### config.mk
export PLATFORM = ihp-sg13g2
export DESIGN_NAME = vga_sync_gen
export DESIGN_NICKNAME = d
export VERILOG_FILES = /design/src/rtl/vga_sync_gen.sv
export SDC_FILE = /design/constraint.sdc
export NUM_CORES = 1
export LEC_CHECK = 0
export BUFFER_PORTS_ARGS = -buffer_cell sg13g2_buf_2
export CAP_MARGIN = 10
export CORE_MARGIN = 35
export CORE_UTILIZATION = 49
export CTS_CLUSTER_DIAMETER = 40
export CTS_CLUSTER_SIZE = 8
export DETAILED_ROUTE_END_ITERATION = 8
export HOLD_SLACK_MARGIN = 0.05
export PLACE_DENSITY = 0.84
export SYNTH_ARGS = -nofsm -noshare
export SYNTH_HDL_FRONTEND = slang
export SYNTH_SLANG_ARGS = --single-unit
### constraint.sdc
create_clock -name clk -period 1.13 [get_ports clk]
set_input_delay 0.1695 -clock clk [delete_from_list [all_inputs] [get_ports clk]]
set_output_delay 0.1695 -clock clk [all_outputs]
set_load 0.02 [all_outputs]
### src/rtl/vga_sync_gen.sv
// vga_sync_gen: VGA raster timing generator (clk/reset in; hsync, vsync, video_on, pixel_tick, pixel_x, pixel_y, frame_start out)
module vga_sync_gen #(
  parameter int CLK_DIV   = 4,
  parameter int H_DISPLAY = 640,
  parameter int H_FP      = 16,
  parameter int H_SYNC    = 96,
  parameter int H_BP      = 48,
  parameter int V_DISPLAY = 480,
  parameter int V_FP      = 10,
  parameter int V_SYNC    = 2,
  parameter int V_BP      = 33,
  parameter bit SYNC_POL  = 1'b0
) (
  input  logic       clk,
  input  logic       reset,
  output logic       hsync,
  output logic       vsync,
  output logic       video_on,
  output logic       pixel_tick,
  output logic [9:0] pixel_x,
  output logic [9:0] pixel_y,
  output logic       frame_start
);
  localparam int H_TOTAL = H_DISPLAY + H_FP + H_SYNC + H_BP;
  localparam int V_TOTAL = V_DISPLAY + V_FP + V_SYNC + V_BP;
  localparam int DW = CLK_DIV > 1 ? $clog2(CLK_DIV) : 1;
  localparam logic [DW-1:0] DIV_LAST = DW'(CLK_DIV - 1);
  localparam logic [9:0] H_LAST = 10'(H_TOTAL - 1);
  localparam logic [9:0] V_LAST = 10'(V_TOTAL - 1);
  localparam logic [9:0] H_VIS  = 10'(H_DISPLAY);
  localparam logic [9:0] V_VIS  = 10'(V_DISPLAY);
  localparam logic [9:0] HS_BEG = 10'(H_DISPLAY + H_FP);
  localparam logic [9:0] HS_END = 10'(H_DISPLAY + H_FP + H_SYNC);
  localparam logic [9:0] VS_BEG = 10'(V_DISPLAY + V_FP);
  localparam logic [9:0] VS_END = 10'(V_DISPLAY + V_FP + V_SYNC);
  logic [DW-1:0] div_cnt_q, div_cnt_d;
  logic [9:0] h_cnt_q, h_cnt_d, v_cnt_q, v_cnt_d;
  logic hsync_q, hsync_d, vsync_q, vsync_d, video_on_q, video_on_d;
  logic pixel_tick_q, pixel_tick_d, frame_start_q, frame_start_d;
  logic tick, h_wrap;
  always_comb begin
    tick = div_cnt_q == DIV_LAST;
    h_wrap = tick && h_cnt_q == H_LAST;
    div_cnt_d = tick ? '0 : div_cnt_q + 1'b1;
    h_cnt_d = !tick ? h_cnt_q : h_wrap ? '0 : h_cnt_q + 10'd1;
    v_cnt_d = !h_wrap ? v_cnt_q : v_cnt_q == V_LAST ? '0 : v_cnt_q + 10'd1;
    video_on_d = h_cnt_d < H_VIS && v_cnt_d < V_VIS;
    hsync_d = (h_cnt_d >= HS_BEG && h_cnt_d < HS_END) ? SYNC_POL : ~SYNC_POL;
    vsync_d = (v_cnt_d >= VS_BEG && v_cnt_d < VS_END) ? SYNC_POL : ~SYNC_POL;
    pixel_tick_d = tick;
    frame_start_d = h_wrap && v_cnt_q == V_LAST;
  end
  always_ff @(posedge clk) begin
    if (reset) begin
      div_cnt_q <= '0;
      h_cnt_q <= '0;
      v_cnt_q <= '0;
      hsync_q <= ~SYNC_POL;
      vsync_q <= ~SYNC_POL;
      video_on_q <= 1'b0;
      pixel_tick_q <= 1'b0;
      frame_start_q <= 1'b0;
    end else begin
      div_cnt_q <= div_cnt_d;
      h_cnt_q <= h_cnt_d;
      v_cnt_q <= v_cnt_d;
      hsync_q <= hsync_d;
      vsync_q <= vsync_d;
      video_on_q <= video_on_d;
      pixel_tick_q <= pixel_tick_d;
      frame_start_q <= frame_start_d;
    end
  end
  assign hsync = hsync_q;
  assign vsync = vsync_q;
  assign video_on = video_on_q;
  assign pixel_tick = pixel_tick_q;
  assign pixel_x = h_cnt_q;
  assign pixel_y = v_cnt_q;
  assign frame_start = frame_start_q;
endmodule

-- After elaboration in Yosys (flattened, before gate mapping)
Cells that the tools add are included.
- flip-flop bits (word level): 27
- bits of input ports: 2
- output and inout bits: 25
- word-level logic and storage cells: 32
- $add $sub $neg: 3
- order comparisons: 6
- equal/unequal tests: 3
- multiplexer cells: 6
- reductions and logical operators: 6
- operator list (operator ; count):
    10-bit 2-to-1 mux ; 4
    10-bit by 1-bit adder with 10-bit output, second input constant ; 2
    10-bit == test, second input constant ; 2
    10-bit less-than comparator, second input constant ; 2
    10-bit by 9-bit less-than comparator with 1-bit output, second input constant ; 2
    10-bit greater-or-equal comparator, second input constant ; 1
    10-bit by 9-bit greater-or-equal comparator with 1-bit output, second input constant ; 1
    1-bit logical AND ; 5
    2-bit by 1-bit adder with 2-bit output, second input constant ; 1
    2-bit == test, second input constant ; 1
    1-bit 2-to-1 mux ; 2
    2-bit OR reduction ; 1

-- Logic depth before layout (Yosys ltp)
Gate-level depths: netlist (run 1).
- word-level depth: 7
- gate-level depth with buffers: 7
- depth with buffers taken out: 6

-- Worst setup path after synthesis (run 1)
OpenSTA, ideal clock, no wires.
- path kind: reg2reg
- start point: register h_cnt_q[8] (netlist: pixel_x[8])
- end point: register video_on_q (netlist: video_on)
- library setup time: 139 ps
- data arrival time: 1177 ps
- setup slack: -186 ps
- cell stages (with the launch flop): 8
- buffers on the path: 1
- period minus slack after synthesis: 1316 ps
- cells stage by stage: dfrbpq_1 nand3b_1 nor4_2 nand4_1 buf_4 and2_1 or3_1 a221oi_1
- word-level cells in the longest chain between the ends: 6
- elaborated cells between the ends (all ways): 9
- ends and longest elaborated chain (item ; line ; RTL):
    from (decl) ; 37 ; logic [9:0] h_cnt_q, h_cnt_d, v_cnt_q, v_cnt_d;
    from (signal assigned) ; 65 ; h_cnt_q <= h_cnt_d;
    parallel branches: the longest is 5 deep, another holds 10-bit by 1-bit adder with 10-bit output ; - ;
    1-bit logical AND * ; 47 ; video_on_d = h_cnt_d < H_VIS && v_cnt_d < V_VIS;
    to (signal assigned) ; 69 ; video_on_q <= video_on_d;
    to (decl) ; 38 ; logic hsync_q, hsync_d, vsync_q, vsync_d, video_on_q, video_on_d;
Mark *: on every way between the ends.
A chain may end at the register's enable or synchronous reset.

-- Worst setup path after layout (run 1)
- start point: register h_cnt_q[7] (netlist: pixel_x[7])
- end point: register v_cnt_q[3] (netlist: pixel_y[3])
- word-level cells in the longest chain between the ends: 3
- ends and longest elaborated chain (item ; line ; RTL):
    10-bit == test ; 43 ; h_wrap = tick && h_cnt_q == H_LAST;
    1-bit logical AND ; 43 ;
    10-bit 2-to-1 mux ; 46 ; v_cnt_d = !h_wrap ? v_cnt_q : v_cnt_q == V_LAST ? '0 : v_cnt_q + 10'd1;
    to (signal assigned) ; 66 ; v_cnt_q <= v_cnt_d;
    to (decl) ; 37 ;
No other way between the ends.

==> results of run 1 <==
cells in the mapped netlist:
cell type / number / share of area (%)
nor2b_2: 1 / 0.53
and3_1: 1 / 0.53
nor2_1: 29 / 8.7
nor4_2: 1 / 0.90
inv_1: 6 / 1.4
nand4_1: 7 / 3.2
or3_1: 1 / 0.53
xnor2_1: 13 / 7.8
nand3b_1: 1 / 0.53
nand2_1: 6 / 1.8
and2_1: 1 / 0.38
buf_8: 1 / 0.98
nand3_1: 8 / 3.0
buf_4: 1 / 0.60
dfrbpq_1: 27 / 55
or2_2: 1 / 0.45
nor4_1: 4 / 1.8
a221oi_1: 1 / 0.60
nor2b_1: 1 / 0.38
nor3_2: 1 / 0.68
a21oi_1: 1 / 0.38
or2_1: 2 / 0.75
xor2_1: 7 / 4.2
nor3_1: 9 / 3.4
nand2b_1: 2 / 0.75
buf_1: 2 / 0.60
tiehi: 1 / 0.30
per-stage QoR:
stage	instances	setup WS, ns	hold WS (ns)
after floorplan	162	-0.1152	0.2341
after global placement	212	-0.01903	0.3039
after detailed placement	212	-0.05651	0.3060
after CTS	223	-0.07485	0.09922
after global routing	230	-0.2407	0.09456
final	230	-0.1585	0.1005
metal layers:
metal   track usage, %  vias to the layer above  wire, µm
Metal1               -                      638         -
Metal2           9.304                      537      3031
Metal3           5.072                       45      1937
Metal4               0                        0       215
Metal5               0                        -         0
critical path, delay by kind of cell, from the launching register on:
kind          cells  cell delay [ns]
simple gates      6             0.69
flops             1             0.19
buf+inv           3             0.30
final cells by class:
class,instances,share of cell area (%)
multi-input cells,98,32.10
inverters,6,1.010
repair buffers,64,16.67
clock inverters,1,0.1684
tie cells,27,6.061
clock buffers,7,2.694
flip-flops and latches,27,41.30
power groups by stage:
stage	logic (µW)	clock network, µW	registers, µW
global placement	44.8	0	1310
global route	59.1	427	1290
CTS	47.4	397	1290
floorplan	23.3	0	1320
detailed placement	47.0	0	1310
finish	51.3	390	1290
sequential cells by signal, indices dropped and copies added, names as in the netlist:
signal	cells
pixel_y	10
pixel_x	10
pixel_tick	1
div_cnt_q	2
frame_start	1
vsync	1
hsync	1
video_on	1
cell families after synthesis:
kind of cell	Yosys count	synth area share (%)
xor+xnor	20	12.04
simple gates	76	28.29
flops	27	54.85
compound gates	2	0.9782
other cells	1	0.3010
buf+inv	10	3.536
repair_timing:
action                                  4_1_cts  5_1_grt
setup buffers                                 3        7
pin swaps                                     4        5
gates cloned                                  0        0
resized for setup                             3       10
endpoints found under the setup margin        9       18
path summary, 6_finish.rpt:
kind | from | to | slack, ns | depth (start not counted)
worst min-delay path | reset | frame_start | 0.10 | 2
worst max-delay path | pixel_x[7] | pixel_y[3] | -0.16 | 9
worst min register to register | pixel_y[9] | vsync | 0.35 | 2
worst max register to register | pixel_x[7] | pixel_y[3] | -0.16 | 9
==> results.toml, run 1 <==
[outcome]
status = "complete, but fails checks"
violations = "setup timing"

[critical_path]
worst-setup-path-type = "flip-flop to flip-flop"
crit_slowest_cell = "nor4_2"
crit_path_max_incr_delay_ns = 0.21
worstPathCellList = "nand3b_1 -> nor4_2 -> buf_1 -> buf_2 -> nand2_2 -> or2_1 -> buf_8 -> nand2b_2 -> nor2_1"
critPathCaptureType = "flip-flop"
cp-start-kind = "flip-flop"
cp.arrival_ns = 1.37
critPathMaxFanout = 4
critPathRequiredTime_ns = 1.21

[pwr]
swShare_pct = 14.06
combPwrFrac_pct = 3.0
power.net_switching_uw = 243.9
p_int_uw = 1491
seq_power_share_pct = 74.6
clockPowerShare_pct = 22.5
powerDensity_nw_per_um2 = 536.7
vdd_drop_max_mv = 5.466
p_leak_uw = 0.09709
total_power_uw = 1735

[sta]
finalHoldViolCount = 0
final.min_clock_period_ns = 1.289
period_share_pct = 114.0
fmax_mhz = 776.1
drv_fanout = 0
maxSlewViolCount = 0
rsz0062_at_grt = "true"
worst_pin_slew_ns = 0.1733
finalSetupViolCount = 16
setup_ws_ns = -0.1585
relSlewSlack_pct = 93.09
fin_skew_ns = 0.001857
setup_tns_ns = -1.541

[clocking]
cts.sinks = 27
h-tree-depth = 2
postCtsHoldBufs = 0
clock_latency_ns = 0.20
cts-root-buf = "buf_4"
cts_buffer_depth = 2
cts_buffers = 5
cts_tree = "done"
path_clk_slew_ns = 0.05

[cells_and_area]
syn_to_final_growth_pct = 34.09
multiInputGateArea_um2 = 1038
regArea_um2 = 1335
n_fill_cell = 209
drive_gt1_share_pct = 24.78
layout_commonest_cell = "buf_1"
finalNetCount = 231
antenna_cells = 0
fin_util_pct = 71.80
layout_common_cells = "36 x buf_1, 28 x buf_2, 27 x tiehi, 21 x nor2_1, 20 x dfrbpq_1"
design_area_um2 = 3233

[yosys]
synth.avg_cell_area_um2 = 17.73
syn_inst = 136
netlist_area_um2 = 2411
ys_warn_count = 1
synth_seq_cells = 27
ys_seq_area_share_pct = 54.85
synth_cell_types = 27

[grt]
grt_pass1_wl_um = 7768
gr-usage-all-layers_pct = 3.482
grt_pass1_vias = 1211
grt-ovfl-total = 0
antenna_found_initial = 0
grt_max_degree = 9

[floorplanning]
die-area_um2 = 19640
taps = 0
initial_core_util_pct = 53.55
die_y_um = 140.2
coreArea_um2 = 4503
die_w_um = 140.2
row_count = 17
ioPinCount = 27

[route]
wl_per_cell_um = 22.54
vias = 1220
drtPass1Iterations = 5
drtIter0Drc = 77
vias_per_cell = 5.304
postRouteAntennaNets = 0
drc = 0
routed_wl_um = 5184

[placed_design]
post_dp_cell_area_um2 = 3008
dp_hpwl_um = 3995
port_buffers = 26
place_congestion = 0.4849

[flow_run]
cap_violations = 0

[worst_hold_path]
hold_path.class = "input pin to flip-flop"
No activity file was read; power rests on OpenSTA's default activity.
==> run 2, diff against run 1 <==
--- a/config.mk
+++ b/config.mk
@@ -14,6 +14,8 @@
 export DETAILED_ROUTE_END_ITERATION = 8
 export HOLD_SLACK_MARGIN = 0.05
 export PLACE_DENSITY = 0.84
+export REMOVE_ABC_BUFFERS = 1
+export SETUP_SLACK_MARGIN = 0.5
 export SYNTH_ARGS = -nofsm -noshare
 export SYNTH_HDL_FRONTEND = slang
 export SYNTH_SLANG_ARGS = --single-unit
==> run 2 against run 1 <==
Effect of this change:
- the flow still finishes with violations (setup timing)
- design area up 32%
- critical path depth down 2
- worst hold slack better by 0.067 ns
- cell count up 8.3%
- sequential cell count unchanged
- maximum frequency down 23%
==> results.toml, run 2 (same netlist as run 1, synthesis figures left out) <==
[route]
drtIter0Drc = 94
wl_per_cell_um = 38.02
drtPass1Iterations = 4
vias = 1632
drc = 0
vias_per_cell = 6.554
routed_wl_um = 9468
postRouteAntennaNets = 0

[floorplanning]
ioPinCount = 27
coreArea_um2 = 4503
row_count = 17
taps = 0
die-area_um2 = 19640
initial_core_util_pct = 53.55
die_y_um = 140.2
die_w_um = 140.2

[pwr]
powerDensity_nw_per_um2 = 419.0
vdd_drop_max_mv = 2.296
p_leak_uw = 0.07878

[placed_design]
dp_hpwl_um = 3862
post_dp_cell_area_um2 = 3014
port_buffers = 26
place_inst = 215
place_congestion = 0.4955

[cells_and_area]
layout_commonest_cell = "buf_8"
syn_to_final_growth_pct = 77.35
multiInputGateArea_um2 = 1065
drive_gt1_share_pct = 40.56
design_area_um2 = 4277
n_fill_cell = 73
layout_common_cells = "32 x buf_8, 28 x buf_1, 27 x tiehi, 19 x nor2_1, 19 x dfrbpq_2"
regArea_um2 = 1357
antenna_cells = 0
finalNetCount = 252
stdcell_count = 249

[critical_path]
cp.arrival_ns = 1.69
crit_slowest_cell = "nand4_1"
cp-start-kind = "flip-flop"
crit_path_max_incr_delay_ns = 0.27
worst-setup-path-type = "flip-flop to flip-flop"
worstPathCellList = "nand3b_1 -> nor4_2 -> nand4_1 -> buf_2 -> nor2b_2 -> xnor2_1 -> a221oi_1"
critPathCaptureType = "flip-flop"
critPathMaxFanout = 3
critPathRequiredTime_ns = 1.15

[clocking]
cts_tree = "done"
clock_latency_ns = 0.20
cts_buffer_depth = 2
path_clk_slew_ns = 0.06
cts-root-buf = "buf_4"
h-tree-depth = 2
cts_buffers = 5
cts.sinks = 27

[grt]
gr-usage-all-layers_pct = 4.534
antenna_found_initial = 0
grt_pass1_wl_um = 9878
grt_max_degree = 9
grt_pass1_vias = 1408
grt-ovfl-total = 0

[sta]
drv_fanout = 0
fin_skew_ns = 0.005679
fmax_mhz = 600.2
relSlewSlack_pct = 89.68
maxSlewViolCount = 0
rsz0062_at_grt = "true"
worst_pin_slew_ns = 0.2587
final.min_clock_period_ns = 1.666
finalHoldViolCount = 0
setup_ws_ns = -0.5361
period_share_pct = 147.4
finalSetupViolCount = 20

[flow_run]
cap_violations = 0

[worst_hold_path]
hold_path.class = "input pin to flip-flop"

[outcome]
violations = "setup timing"
status = "complete, but fails checks"
-- run 2: changes by cell type in the layout (fill, tap and decap cells not counted), sizes merged --
cell,change
buf,+19
-- run 2: routing by layer --
layer | global-route usage (%) | wire length [µm]
Metal3 | 6.290 | 3345
Metal2 | 12.22 | 4702
Metal5 | 0 | 0
Metal4 | 0.2936 | 1419
-- run 2: layout make-up --
| cell class | instances | area share, % |
|---|---|---|
| Sequential cell | 27 | 31.74 |
| Clock inverter | 1 | 0.1273 |
| Timing Repair Buffer | 85 | 36.19 |
| Inverter | 6 | 0.7637 |
| Multi-Input combinational cell | 98 | 24.90 |
| Tie cell | 27 | 4.582 |
| Clock buffer | 5 | 1.697 |
-- run 2: critical path: cells and delay by family, from the launching register on --
kind                      cells  cell delay (ns)
xor gates and xnor gates      1             0.10
and+or+nand+nor               4             0.78
AOI/OAI and AO/OA             1             0.24
buffers and inverters         1             0.16
DFF                           1             0.22
-- run 2: where the power goes --
part           total [µW]  switching, µW  internal (µW)
clock network         404            236            167
registers            1300           6.20           1290
logic                90.7           51.8           38.8
-- run 2: metrics by stage --
step	total power (µW)	utilization [%]	worst slack (ns)	hold WS (ns)	TNS [ns]
floorplan	1335	-	-0.3270	0.2224	-1.704
global placement	1356	66.92	-0.04997	0.3415	-0.1510
detailed placement	1358	66.92	-0.08538	0.3385	-0.5724
CTS	1741	88.48	-0.08024	0.1464	-0.4735
global route	1825	94.96	-0.5591	0.1636	-6.042
finish	1792	94.96	-0.5361	0.1679	-5.487
-- run 2: path summary, 6_finish.rpt --
check | to | startpoint | cells after the start | slack (ns)
max | video_on | pixel_x[9] | 7 | -0.54
min | pixel_x[2] | reset | 2 | 0.17
max reg2reg | video_on | pixel_x[9] | 7 | -0.54
min reg2reg | div_cnt_q[0] | div_cnt_q[0] | 2 | 0.36
-- run 2: timing repair --
| item | CTS | global route |
|---|---|---|
| hold endpoints to repair | 0 | 0 |
| endpoints found under the setup margin | 49 | 49 |
| setup buffers | 16 | 12 |
| hold buffers | 0 | 0 |
| resized for setup | 93 | 28 |
| pin swaps | 22 | 9 |
==> run 3, diff against run 2 <==
--- a/config.mk
+++ b/config.mk
@@ -12,10 +12,8 @@
 export CTS_CLUSTER_DIAMETER = 40
 export CTS_CLUSTER_SIZE = 8
 export DETAILED_ROUTE_END_ITERATION = 8
-export HOLD_SLACK_MARGIN = 0.05
 export PLACE_DENSITY = 0.84
 export REMOVE_ABC_BUFFERS = 1
-export SETUP_SLACK_MARGIN = 0.5
 export SYNTH_ARGS = -nofsm -noshare
 export SYNTH_HDL_FRONTEND = slang
 export SYNTH_SLANG_ARGS = --single-unit
==> run 3 against run 2 <==
Effect of this change:
- the flow still finishes with violations (setup timing)
- clock power down 10%
- via count down 26%
- utilization decreased by 23 points
- sequential cell count unchanged
- critical path depth is the same
- register-to-register slack gained 0.43 ns
- die area unchanged
- maximum frequency up 35%
- first-iteration DRC count shrank 7.4%
- total power shrank 4.7%
- cell count down 6.4%
- critical path type unchanged
- critical endpoint unchanged
==> results.toml, run 3 (same netlist as run 1, synthesis figures left out) <==
[floorplanning]
die-area_um2 = 19640
die_w_um = 140.2
ioPinCount = 27
taps = 0
die_y_um = 140.2
row_count = 17
coreArea_um2 = 4503
initial_core_util_pct = 53.55

[grt]
grt_pass1_vias = 1158
grt-ovfl-total = 0
grt_max_degree = 9
gr-usage-all-layers_pct = 3.467
grt_pass1_wl_um = 7516
antenna_found_initial = 0

[cells_and_area]
drive_gt1_share_pct = 24.03
finalNetCount = 236
antenna_cells = 0
syn_to_final_growth_pct = 34.76
n_fill_cell = 193
layout_common_cells = "36 x buf_1, 33 x buf_2, 27 x dfrbpq_1, 27 x tiehi, 21 x nor2_1"
layout_commonest_cell = "buf_1"

[pwr]
vdd_drop_max_mv = 4.171
powerDensity_nw_per_um2 = 525.3
combPwrFrac_pct = 3.1
total_power_uw = 1707
p_leak_uw = 0.09677
power.net_switching_uw = 235.3
clockPowerShare_pct = 21.2
swShare_pct = 13.79
seq_power_share_pct = 75.7
p_int_uw = 1472

[sta]
worst_pin_slew_ns = 0.1972
relSlewSlack_pct = 92.13
fin_skew_ns = 0.001322
maxSlewViolCount = 0
finalSetupViolCount = 16
period_share_pct = 109.5
fmax_mhz = 807.9
finalHoldViolCount = 0
rsz0062_at_grt = "true"
final.min_clock_period_ns = 1.238
setup_ws_ns = -0.1079
drv_fanout = 0
hold-worst-slack_ns = 0.1497

[route]
vias_per_cell = 5.159
drc = 0
drtPass1Iterations = 4
routed_wl_um = 5219
wl_per_cell_um = 22.40
postRouteAntennaNets = 0
route.top_layer_used = "Metal4"
wl_metal4_um = 135
wl_metal2_um = 3110
vias = 1202
wl_metal3_um = 1973
drtIter0Drc = 87

[clocking]
cts_buffers = 5
clock_latency_ns = 0.19
postCtsHoldBufs = 0
cts.sinks = 27
path_clk_slew_ns = 0.05
cts_tree = "done"
cts_buffer_depth = 2
h-tree-depth = 2
cts-root-buf = "buf_4"

[critical_path]
cp.arrival_ns = 1.30
critPathCaptureType = "flip-flop"
critPathRequiredTime_ns = 1.19
worst-setup-path-type = "flip-flop to flip-flop"
cp-start-kind = "flip-flop"
critPathMaxFanout = 3
r2r_setup_slack_ns = -0.11

[placed_design]
port_buffers = 26
place_congestion = 0.4955
dp_hpwl_um = 3862

[outcome]
status = "complete, but fails checks"
violations = "setup timing"

[flow_run]
cap_violations = 0

[worst_hold_path]
hold_path.class = "input pin to flip-flop"
run 3: worst max-delay path: stages, from the launching register on:
cell,delay [ns]
dfrbpq_1,0.18
nand3b_1,0.17
nor4_2,0.19
nand4_1,0.18
buf_1,0.11
and2_1,0.07
or3_1,0.12
a221oi_1,0.08
run 3: power by group through the flow:
stage	sequential, µW	clock [µW]	combinational [µW]
finish	1290	363	52.3
global route	1290	398	59.5
floorplan	1320	0	18.4
detailed placement	1310	0	48.3
CTS	1290	371	49.5
global placement	1310	0	47.2
run 3: what timing repair did:
action | 4_1_cts | 5_1_grt
gates resized for setup | 12 | 7
setup buffers | 11 | 5
pin swaps | 13 | 9
endpoints found under the setup margin | 15 | 18
run 3: stage by stage:
stage,instances,TNS [ns],instance area (µm²),utilization (%),worst slack (ns)
final,233,-1.059,3250,72.16,-0.1079
after CTS,230,-0.4739,3197,70.99,-0.08040
after global placement,215,-0.1510,3014,66.92,-0.04997
after global routing,233,-1.898,3250,72.16,-0.1651
after floorplan,158,-1.704,2547,-,-0.3270
after detailed placement,215,-0.5724,3014,66.92,-0.08538
run 3: final timing paths:
path,from,to,cells after the start
setup / recovery,pixel_x[7],video_on,7
hold / removal,reset,pixel_x[2],2
setup reg to reg,pixel_x[7],video_on,7
hold reg to reg,pixel_y[9],vsync,2
run 3: cell type report:
class / count / area, µm² / share of cell area (%)
inverters: 6 / 32.66 / 1.005
multi-input cells: 98 / 1060 / 32.61
tie cells: 27 / 196.0 / 6.030
flip-flops and latches: 27 / 1323 / 40.70
clock inverters: 1 / 5.443 / 0.1675
repair buffers: 69 / 560.7 / 17.25
clock buffers: 5 / 72.58 / 2.233
run 3: per-layer routing:
| layer | global-route usage, % | vias to the layer above |
|---|---|---|
| Metal4 | 0 | 0 |
| Metal2 | 9.440 | 527 |
| Metal1 | - | 647 |
| Metal3 | 4.910 | 28 |
| Metal5 | 0 | - |
